File: src/rtl/iterative_alu.sv
// iterative_alu -- multi-cycle execute-stage ALU.
//
// Takes the 4-bit alu_control code and two operands through a valid/ready
// handshake. It returns a registered result and zero flag through a
// valid/ready handshake.
//   - Logic and arithmetic ops finish in one cycle.
//   - Shifts move one bit per cycle, giving shamt+1 cycles of latency.
//
// Build option: define ITERATIVE_ALU_FAST_SHIFT_EN to use a combinational
// barrel shifter instead. Every code then has a latency of 1.
//
// Ports:
//   clk          system clock, rising edge
//   reset        asynchronous, active-high reset
//   flush        synchronous abort of any operation in flight
//   in_valid     operands and code valid
//   in_ready     can accept an operation (high only in IDLE)
//   alu_control  0 ADD, 1 SUB, 2 SLL, 3 SLT, 4 SLTU, 5 XOR, 6 SRL, 7 SRA,
//                8 OR, 9 AND, 10-15 give result 0
//   a, b         operands; shift amount is the low $clog2(WIDTH) bits of b
//   out_valid    result valid, held until consumed
//   out_ready    consumer accepts result
//   result       registered result
//   zero         registered, 1 when result == 0
//
// state | meaning
// IDLE  | waiting for an operation, in_ready high
// SHIFT | iterative shift in progress, one bit per cycle
// DONE  | result presented, waiting for out_ready

module iterative_alu #(
    parameter int WIDTH = 32
) (
    input  logic             clk,
    input  logic             reset,
    input  logic             flush,
    input  logic             in_valid,
    output logic             in_ready,
    input  logic [3:0]       alu_control,
    input  logic [WIDTH-1:0] a,
    input  logic [WIDTH-1:0] b,
    output logic             out_valid,
    input  logic             out_ready,
    output logic [WIDTH-1:0] result,
    output logic             zero
);

    localparam int SW = (WIDTH > 1) ? $clog2(WIDTH) : 1;

    localparam logic [3:0] OP_ADD  = 4'd0;
    localparam logic [3:0] OP_SUB  = 4'd1;
    localparam logic [3:0] OP_SLL  = 4'd2;
    localparam logic [3:0] OP_SLT  = 4'd3;
    localparam logic [3:0] OP_SLTU = 4'd4;
    localparam logic [3:0] OP_XOR  = 4'd5;
    localparam logic [3:0] OP_SRL  = 4'd6;
    localparam logic [3:0] OP_SRA  = 4'd7;
    localparam logic [3:0] OP_OR   = 4'd8;
    localparam logic [3:0] OP_AND  = 4'd9;

    typedef enum logic [1:0] {IDLE, SHIFT, DONE} state_t;

    state_t           state;
    logic             accept;
    logic [SW-1:0]    shamt;
    logic [WIDTH-1:0] comb_res;

    assign accept = in_valid && in_ready;
    assign shamt  = b[SW-1:0];

    // Single-cycle result. In the iterative build it also covers shifts by
    // zero, which simply pass a through.
    always_comb begin
        comb_res = '0;
        case (alu_control)
            OP_ADD:  comb_res = a + b;
            OP_SUB:  comb_res = a - b;
            OP_SLT:  comb_res = {{(WIDTH-1){1'b0}}, ($signed(a) < $signed(b))};
            OP_SLTU: comb_res = {{(WIDTH-1){1'b0}}, (a < b)};
            OP_XOR:  comb_res = a ^ b;
            OP_OR:   comb_res = a | b;
            OP_AND:  comb_res = a & b;
`ifdef ITERATIVE_ALU_FAST_SHIFT_EN
            OP_SLL:  comb_res = a << shamt;
            OP_SRL:  comb_res = a >> shamt;
            OP_SRA:  comb_res = $signed(a) >>> shamt;
`else
            OP_SLL:  comb_res = a;
            OP_SRL:  comb_res = a;
            OP_SRA:  comb_res = a;
`endif
            default: comb_res = '0;
        endcase
    end

`ifndef ITERATIVE_ALU_FAST_SHIFT_EN
    logic             is_shift;
    logic [WIDTH-1:0] acc;
    logic [WIDTH-1:0] acc_next;
    logic [SW-1:0]    cnt;
    logic [1:0]       shift_kind;    // 0 SLL, 1 SRL, 2 SRA

    assign is_shift = (alu_control == OP_SLL) || (alu_control == OP_SRL) ||
                      (alu_control == OP_SRA);

    always_comb begin
        acc_next = acc;
        case (shift_kind)
            2'd0:    acc_next = {acc[WIDTH-2:0], 1'b0};
            2'd1:    acc_next = {1'b0, acc[WIDTH-1:1]};
            2'd2:    acc_next = {acc[WIDTH-1], acc[WIDTH-1:1]};
            default: acc_next = acc;
        endcase
    end
`endif

    always_ff @(posedge clk or posedge reset) begin
        if (reset) begin
            state     <= IDLE;
            in_ready  <= 1'b1;
            out_valid <= 1'b0;
            result    <= '0;
            zero      <= 1'b0;
`ifndef ITERATIVE_ALU_FAST_SHIFT_EN
            acc        <= '0;
            cnt        <= '0;
            shift_kind <= 2'd0;
`endif
        end else if (flush) begin
            // result and zero intentionally keep their last values
            state     <= IDLE;
            in_ready  <= 1'b1;
            out_valid <= 1'b0;
        end else begin
            case (state)
                IDLE: begin
                    if (accept) begin
`ifndef ITERATIVE_ALU_FAST_SHIFT_EN
                        if (is_shift && (shamt != '0)) begin
                            acc        <= a;
                            cnt        <= shamt;
                            shift_kind <= (alu_control == OP_SLL) ? 2'd0 :
                                          (alu_control == OP_SRL) ? 2'd1 : 2'd2;
                            state      <= SHIFT;
                            in_ready   <= 1'b0;
                        end else
`endif
                        begin
                            result    <= comb_res;
                            zero      <= (comb_res == '0);
                            state     <= DONE;
                            in_ready  <= 1'b0;
                            out_valid <= 1'b1;
                        end
                    end
                end
                SHIFT: begin
`ifndef ITERATIVE_ALU_FAST_SHIFT_EN
                    acc <= acc_next;
                    cnt <= cnt - SW'(1);
                    // The last shift goes straight to DONE, so the total
                    // latency is shamt+1 cycles.
                    if (cnt == SW'(1)) begin
                        result    <= acc_next;
                        zero      <= (acc_next == '0);
                        state     <= DONE;
                        out_valid <= 1'b1;
                    end
`else
                    state    <= IDLE;
                    in_ready <= 1'b1;
`endif
                end
                DONE: begin
                    if (out_ready) begin
                        state     <= IDLE;
                        out_valid <= 1'b0;
                        in_ready  <= 1'b1;
                    end
                end
                default: begin
                    state     <= IDLE;
                    in_ready  <= 1'b1;
                    out_valid <= 1'b0;
                end
            endcase
        end
    end

endmodule

File: config.mk
export PLATFORM = asap7
export DESIGN_NAME = iterative_alu
export DESIGN_NICKNAME = d
export VERILOG_FILES = /design/src/rtl/iterative_alu.sv
export SDC_FILE = /design/constraint.sdc
export NUM_CORES = 1
export LEC_CHECK = 0
export ABC_CLOCK_PERIOD_IN_PS = 540
export BUFFER_PORTS_ARGS = -buffer_cell BUFx2_ASAP7_75t_R
export CORE_MARGIN = 1.5
export CORE_UTILIZATION = 36
export CORNER = BC
export DETAILED_ROUTE_END_ITERATION = 8
export GPL_TIMING_DRIVEN = 0
export SYNTH_ARGS = -nofsm -noshare
export SYNTH_HDL_FRONTEND = slang
export SYNTH_SLANG_ARGS = --single-unit
File: constraint.sdc
# times in ps, capacitances in fF
create_clock -name clk -period 540 [get_ports clk]
set_clock_uncertainty 10 [all_clocks]
set_input_delay 54 -clock clk [delete_from_list [all_inputs] [get_ports clk]]
set_output_delay 54 -clock clk [all_outputs]
set_load 0.5 [all_outputs]
### After elaboration in Yosys (flattened, before gate mapping)

Cells that the tools add are included.

| storage, ports and cells | value |
|---|---|
| register bits after elaboration | 76 |
| input port bits | 73 |
| output and inout bits | 35 |

| cells by class | value |
|---|---|
| add/subtract/negate cells | 3 |
| magnitude comparators | 2 |
| equality and inequality tests | 23 |
| multiplexer cells | 34 |
| bitwise gates (word level) | 4 |
| reduce and logical (&&, ||, !) cells | 18 |

Operator list:

| kind | number |
|---|---|
| one-hot mux 32 bit (8 select lines) | 1 |
| 2-to-1 mux 32 bit | 5 |
| one-hot mux 32 bit (2 select lines) | 2 |
| one-hot mux 32 bit (3 select lines) | 1 |
| zero test 32 bit | 2 |
| less-than comparator 32 bit | 2 |
| adder 32 bit | 1 |
| AND 32 bit | 1 |
| bitwise OR 32 bit | 1 |
| subtractor 32 bit | 1 |
| bitwise XOR 32 bit | 1 |
| == test 4 x 3 -> 1 bit (second input constant) | 4 |
| 2-to-1 mux 2 bit | 7 |
| inequality test 3 bit (second input constant) | 4 |
| AND reduction 4 bit | 3 |
| 2-to-1 mux 1 bit | 11 |
| 2-to-1 mux 5 bit | 2 |
| inequality test 2 bit (second input constant) | 5 |
| one-hot mux 5 bit (2 select lines) | 1 |
| == test 4 x 2 -> 1 bit (second input constant) | 2 |
| == test 4 bit (second input constant) | 2 |
| one-hot mux 1 bit (3 select lines) | 2 |
| one-hot mux 2 bit (3 select lines) | 1 |
| AND reduction 3 bit | 2 |
| other kinds (15) | 20 |

### Longest topological paths before layout

Gate-level depths: netlist of the first run.

| depth | value |
|---|---|
| depth in word-level cells | 8 |
| depth in mapped cells | 15 |
| gate-level depth less buffers | 15 |

### Worst setup path after synthesis of the first run

OpenSTA, ideal clock, no wires.

| timing | value |
|---|---|
| path type | input to register |
| from | input port b[0] |
| to | register zero |
| setup time | 15.4 ps |
| arrival | 354.3 ps |
| setup slack | 160.3 ps |
| stages | 15 |
| buffers on the path | 1 |
| cell sequence | BUFx8 -> AND2x2 -> FAx1 -> INVx1 -> MAJx2 -> MAJx2 -> AO32x1 -> AO211x2 -> OA222x2 -> AO21x1 -> AND5x1 -> AND4x1 -> AND5x2 -> NAND2x1 -> AOI22x1 |

| on the way | value |
|---|---|
| cells in the longest elaborated chain, start to end | 6 |
| elaborated cells on any way between the ends | 16 |
| those cells by class | 2 x add/sub; 2 x order compare; 1 x eq/ne; 4 x mux; 3 x bitwise; 4 x reduce/logical |

RTL lines:

| item | line | source |
|---|---|---|
| from (decl) | 41 | `input logic [WIDTH-1:0] b,` |
| adder 32 bit, or another cell as far along | 76 | `OP_ADD: comb_res = a + b;` |
| one-hot mux 32 bit (8 select lines) | 75 | `case (alu_control)` |
| zero test 32 bit | 150 | `zero <= (comb_res == '0);` |
| 2-to-1 mux 1 bit | 139 | `if (is_shift && (shamt != '0)) begin` |
| 2-to-1 mux 1 bit | 137 | `if (accept) begin` |
| one-hot mux 1 bit (2 select lines) | 135 | `case (state)` |
| to (signal assigned) | 150 |  |
| to (signal assigned) | 165 | `zero <= (acc_next == '0);` |
| to (decl) | 45 | `output logic zero` |

Several ways; a longest one is shown, not always the timed one. The select of a mux whose other input is x is not followed.
A chain may end at the register's enable or synchronous reset.

### Worst setup path in the final report of the first run

| timing | value |
|---|---|
| from | input port a[1] |
| to | register zero |

| on the way | value |
|---|---|
| cells in the longest elaborated chain, start to end | 6 |
| elaborated cells on any way between the ends | 12 |
| those cells by class | 2 x add/sub; 2 x order compare; 4 x mux; 3 x bitwise; 1 x reduce/logical |

RTL lines:

| item | line | source |
|---|---|---|
| from (decl) | 40 | `input logic [WIDTH-1:0] a,` |
| adder 32 bit, or another cell as far along | 76 |  |
| one-hot mux 32 bit (8 select lines) (*) | 75 |  |
| zero test 32 bit (*) | 150 |  |
| 2-to-1 mux 1 bit (*) | 139 |  |
| 2-to-1 mux 1 bit (*) | 137 |  |
| one-hot mux 1 bit (2 select lines) (*) | 135 |  |

Mark *: on every way between the ends. The rest lies on a longest branch, timed or not. The select of a mux whose other input is x is not followed.

==> results.yml, run 1 <==
route:
  drc: 0
  vias: 15730
  avgRoutedWirePerCell_um: 3.044
  ant_nets: 0
  viasPerCell: 8.603
  drt_iter0_drc: 297
  totalWireLength_um: 5565
  drt_pre_antenna_iters: 4
layout:
  design_area_um2: 188.2
  nNetsFinal: 1740
  instances_no_fill: 1828
  fin_util: 0.3983
  n_antenna_cell: 0
  drive_above_1_share: 0.4149
  syn2layout_area_growth_pct: 8.719
critical_path:
  startpoint_type: "primary input"
  rr_worst_depth: 12
  required_ps: 557
  rr_startpoint: "state[0]"
  r2r_slack_ps: 201
  reg2reg_to: "zero"
  cpMostUsedCell: "OA211x2"
  cp_cell_sequence: "BUFx2, BUFx6f, INVx1, FAx1, MAJx2, OA211x2, OA31x2, OA211x2, OR3x2, XNOR2x1, AOI221x1, AND5x1, AND5x2, NAND2x1, AOI22x1"
  crit_path_end_kind: "register"
  critPathMaxFanout: 10
  slowest_delay_ps: 33
  cp_slowest_cell: "AND5x1"
  arrival_ps: 394
  critPathKind: "in2reg"
floorplan:
  rows: 80
  fp.dieArea_um2: 621.3
  initial_core_util: 0.3664
  top_level_ports: 108
  die_w_um: 24.93
  fp.dieH_um: 24.93
  core_area_um2: 472.4
power:
  p_leak_nw: 115.4
  power.density_nw_per_um2: 8343
  p_total_mw: 1.570
  ir_worst_vdd_uv: 2672
global_route:
  grt_max_degree: 39
  grt_pass1_vias: 13640
  grt_use_total: 0.1038
  grt_pass1_wl_um: 8016
  grt_overflow: 0
place:
  gp_congestion: 0.6048
  post-place-ws_ps: 124.3
  io_buffers: 57
  dp_cells: 1813
  post-dp-hpwl_um: 4545
  placed_area_um2: 185.8
logic_synthesis:
  avgSynthCellArea_um2: 0.1139
  synthCells: 1519
  yosysWarnings: 1
  synth_area_um2: 173.1
  yosys-top-cells-area: "DFFASRHQNx1 (17%), AO21x1 (12%), AND2x2 (6.6%), OA21x2 (5.4%), OA211x2 (5.2%)"
  yosys.area.top_type: "DFFASRHQNx1"
  synth_top_area_frac: 0.1665
  ys.flop_type: "DFFASRHQNx1"
  synth-seq-cells: 76
  synth.yosys.seq_area_share: 0.1665
  async_flop_share: 1.000
  ys_types: 51
timing:
  period_share: 0.6977
  relSlewSlack: 0.7679
  fin_setup_tns_ps: 0
  fin_crit_ps: 376.8
  fmax_mhz: 2654
  worst_pin_slew_ps: 74.28
  worst_slack_ps: 163.2
  slew_violations: 0
  whs_ps: 13.83
  setup_violations: 0
  hold_viol: 0
  rsz0062_at_grt: "false"
clock_network:
  cts_setup_buffers: 0
  ctsResizeCount: 0
  cts_tree: "done"
  numCtsBuffers: 9
  cts_num_sinks: 76
  root_buffer: "BUFx8"
  htreeDepth: 3
  insertion_delay_ps: 43
  clk_pin_slew_worst_paths_ps: 11
  clk_path_buf_depth: 2
hold_path:
  worstHoldPathType: "in2async"
status:
  status: "complete, no violations"
flow_run:
  maxCapViolations: 0
report_power, final:
part	leakage, nW	internal [mW]	switching [mW]
combinational	105	0.486	0.468
sequential	8.68	0.341	0.0922
clock	1.96	0.106	0.0768
synth_stat cells, types with 5 or more instances:
cell,number
AO211x2,5
BUFx2,101
AND3x1,46
AO32x1,31
MAJx2,37
DFFASRHQNx1,76
AND2x2,130
AO221x1,20
OAI21x1,55
OA211x2,77
AND5x1,10
AOI211x1,10
OR3x1,28
BUFx3,15
AOI21x1,38
INVx1,131
OAI22x1,6
AO31x2,5
BUFx6f,12
OR4x1,10
AOI221x1,15
AO21x1,243
XNOR2x2,36
XNOR2x1,7
OR2x2,43
OA21x2,92
AO22x1,13
AND4x1,23
XOR2x2,37
NOR2x1,64
NAND2x1,62
placed cells by master (no fill, tap or decap), types with 31 or more instances in the layout:
cell         instances
NAND2x1             62
AND2x2             130
OA21x2              92
MAJx2               37
XNOR2x2             36
AO32x1              31
DFFASRHQNx1         76
OR2x2               43
AOI21x1             38
AND3x1              46
NOR2x1              64
AO21x1             243
BUFx2              161
TIEHIx1             76
OAI21x1             55
OA211x2             77
INVx1              130
XOR2x2              37
how the worst max path moves through the flow:
| stage | startpoint | to | slack [ps] | cells after the start |
|---|---|---|---|---|
| finish | a[1] | zero | 163 | 15 |
| global placement | a[0] | zero | 123 | 15 |
| global route | a[1] | zero | 159 | 15 |
| floorplan | b[0] | zero | 160 | 15 |
| CTS | a[0] | zero | 168 | 15 |
| detailed placement | a[0] | zero | 124 | 15 |
registers in the layout, indices dropped and copies added (netlist names):
register,flops
acc,32
result,32
cnt,5
shift_kind,2
state,2
in_ready,1
out_valid,1
zero,1
cell families (layout without fill, tap and decap cells):
family	count (synthesis)	after routing	synth area share
other	1	76	0.0002527
adder cells (fa/ha/maj)	39	39	0.03041
buffers and inverters	269	343	0.1005
flip-flops	76	76	0.1665
AO/OA/AOI/OAI	627	627	0.4034
XOR/XNOR	80	80	0.07473
AND/OR/NAND/NOR	427	427	0.2243
area by class of cell:
| type | count | area [um^2] |
|---|---|---|
| multi-input combinational | 1173 | 126.8 |
| clock buffer | 13 | 2.187 |
| tap | 160 | 4.666 |
| clock inverter | 1 | 0.07290 |
| sequential | 76 | 28.81 |
| tie | 76 | 3.324 |
| inverter | 133 | 5.876 |
| fill | 2557 | 284.2 |
| buffer | 136 | 11.53 |
| timing repair buffer | 60 | 4.870 |
metal layers:
metal / wire (um) / GRT usage / vias to the layer above
M7: 9 / 0.001358 / -
M6: 0 / 0 / 6
M5: 187 / 0.02468 / 8
M4: 586 / 0.02396 / 154
M3: 2785 / 0.2173 / 1160
M2: 1995 / 0.2361 / 8781
M1: - / - / 5617
worst max-delay path, delay by kind of cell:
family | cells | cell delay, ps
compound gates | 5 | 109
simple gates | 4 | 103
fa+ha+maj | 2 | 53
buf+inv | 3 | 51
xor+xnor | 1 | 18
timing repair:
action                                 in CTS  in global routing
hold buffers                                1                  0
endpoints found under the hold margin       1                  0
setup endpoints to repair                   0                  0
Note: power is estimated with default switching activity, not from simulation.
==> run 2: changes to the inputs <==
- ABC_CLOCK_PERIOD_IN_PS: 540 -> 339
- clock period: 540 -> 339 ps (I/O delays scaled with it)
==> run 2 against run 1 <==
Compared with the run above: first-iteration DRC count is 7.7% higher; power is 62% higher; via count is 0.65% higher; combinational power is 60% higher; sequential cell count stayed put; clock power is 78% higher; hold slack worse by 10 ps; clock-buffer cell count stayed put; non-clock buffer count is 16 higher; die area stayed put; design area is 1.2% higher; largest cell class unchanged; largest power group unchanged.
==> results.yml, run 2 (synthesis results as in run 1) <==
global_route:
  grt_max_degree: 40
  grt_use_total: 0.1038
  grt_pass1_wl_um: 8030
  grt_overflow: 0
  grt_pass1_vias: 13510
route:
  ant_nets: 0
  drc: 0
  wl_m3_um: 2776
  totalWireLength_um: 5560
  wl_m4_um: 534
  routed.top_layer: "M5"
  avgRoutedWirePerCell_um: 3.014
  viasPerCell: 8.579
  drt_pre_antenna_iters: 7
  wl_m2_um: 2062
  vias: 15830
  drt_iter0_drc: 320
layout:
  syn2layout_area_growth_pct: 9.983
  fin_util: 0.4029
  n_fill_cell: 2506
  nNetsFinal: 1756
  multi_input_area_um2: 127.0
  drive_above_1_share: 0.4249
  final_common_cell: "AO21x1"
  seqCellArea_um2: 28.81
  largestRegisters: "acc (32), result (32), cnt (5)"
  layout_common_cells: "AO21x1 (239), BUFx2 (159), INVx1 (128), AND2x2 (128), OA21x2 (92)"
  n_antenna_cell: 0
floorplan:
  rows: 80
  initial_core_util: 0.3664
  core_area_um2: 472.4
  top_level_ports: 108
  die_w_um: 24.93
  fp.dieH_um: 24.93
  fp.dieArea_um2: 621.3
flow_run:
  maxCapViolations: 0
critical_path:
  arrival_ps: 352
  critPathMaxFanout: 6
  slowest_delay_ps: 31
  critPathKind: "in2reg"
  cp_cell_sequence: "BUFx6f, INVx4, AND2x4, FAx1, MAJx2, OA211x2, OA31x2, AO21x2, AO21x1, XNOR2x2, AOI221x1, AND4x1, AND5x2, NAND2x1, AOI22x1"
  rr_worst_depth: 12
  crit_cells: 15
  path_buf_inv: 2
  critical-path-top-delay-family: "compound AO/OA/AOI/OAI gates"
  required_ps: 356
  startpoint_type: "primary input"
  cp_slowest_cell: "AND4x1"
  crit_path_end_kind: "register"
timing:
  worst_slack_ps: 4.837
  fin_setup_tns_ps: 0
  period_share: 0.9857
  rsz0062_at_grt: "false"
  relSlewSlack: 0.7928
  hold_viol: 0
  setup_violations: 0
  fmax_mhz: 2993
  slew_violations: 0
  worst_pin_slew_ps: 66.31
  fin_crit_ps: 334.2
clock_network:
  insertion_delay_ps: 43
  root_buffer: "BUFx8"
  clk_path_buf_depth: 2
  clk_pin_slew_worst_paths_ps: 11
  numCtsBuffers: 9
  cts_num_sinks: 76
  htreeDepth: 3
  cts_tree: "done"
power:
  power.density_nw_per_um2: 13370
  p_leak_nw: 117.5
  ir_worst_vdd_uv: 4514
hold_path:
  worstHoldPathType: "in2async"
place:
  gp_congestion: 0.5929
  post-place-ws_ps: -62.03
  io_buffers: 57
  post-dp-hpwl_um: 4550
status:
  status: "complete, no violations"
## run 2: power breakdown
| group | total (mW) | internal (mW) | switching [mW] | leakage (nW) |
|---|---|---|---|---|
| Sequential | 0.691 | 0.543 | 0.147 | 8.68 |
| Clock | 0.324 | 0.195 | 0.128 | 2.32 |
| Combinational | 1.53 | 0.782 | 0.747 | 106 |
## run 2: routing by layer
metal / vias up / track usage
M7: - / 0
M5: 0 / 0.02231
M3: 1144 / 0.2204
M6: 0 / 0
M2: 8873 / 0.2431
M1: 5649 / -
M4: 163 / 0.01558
## run 2: final cells by class
| cell class | count | share of cell area |
|---|---|---|
| clock inverter | 2 | 0.0008426 |
| tie | 76 | 0.01746 |
| clock buffer | 13 | 0.01287 |
| timing repair buffer | 76 | 0.03317 |
| inverter | 133 | 0.03141 |
| tap | 160 | 0.02451 |
| multi-input combinational | 1173 | 0.6673 |
| sequential | 76 | 0.1514 |
| buffer | 136 | 0.06113 |
## run 2: final timing paths
path,from,endpoint,slack [ps]
max,a[0],zero,5
min,reset,out_valid,4
max reg2reg,state[1],zero,14
min reg2reg,result[10],result[10],29
max in group asynchronous,reset,result[24],248
min in group clk,flush,in_ready,7
## run 2: worst min-delay path, cell delays in order
cell,delay [ps]
BUFx2,10
BUFx2,12
BUFx2,13
INVx2,7
## run 2: stage by stage
| stage | hold slack (ps) | power [mW] | cells | cell area, um^2 |
|---|---|---|---|---|
| finish | 3.716 | 2.544 | 1845 | 190.3 |
| global route | 2.287 | 2.623 | 1845 | 190.3 |
| CTS | 1.769 | 2.530 | 1834 | 189.2 |
| detailed placement | 25.96 | 2.203 | 1813 | 186.1 |
| global placement | 29.53 | 2.194 | 1811 | 185.4 |
| floorplan | 24.91 | 1.936 | 1594 | 176.6 |
## run 2: what timing repair did
item                       in CTS  in global routing
setup buffers                   2                 11
setup endpoints to repair       1                  1
hold buffers                    4                  0
gates resized for setup         5                 10
hold endpoints to repair       10                  0
pin swaps                       6                 14
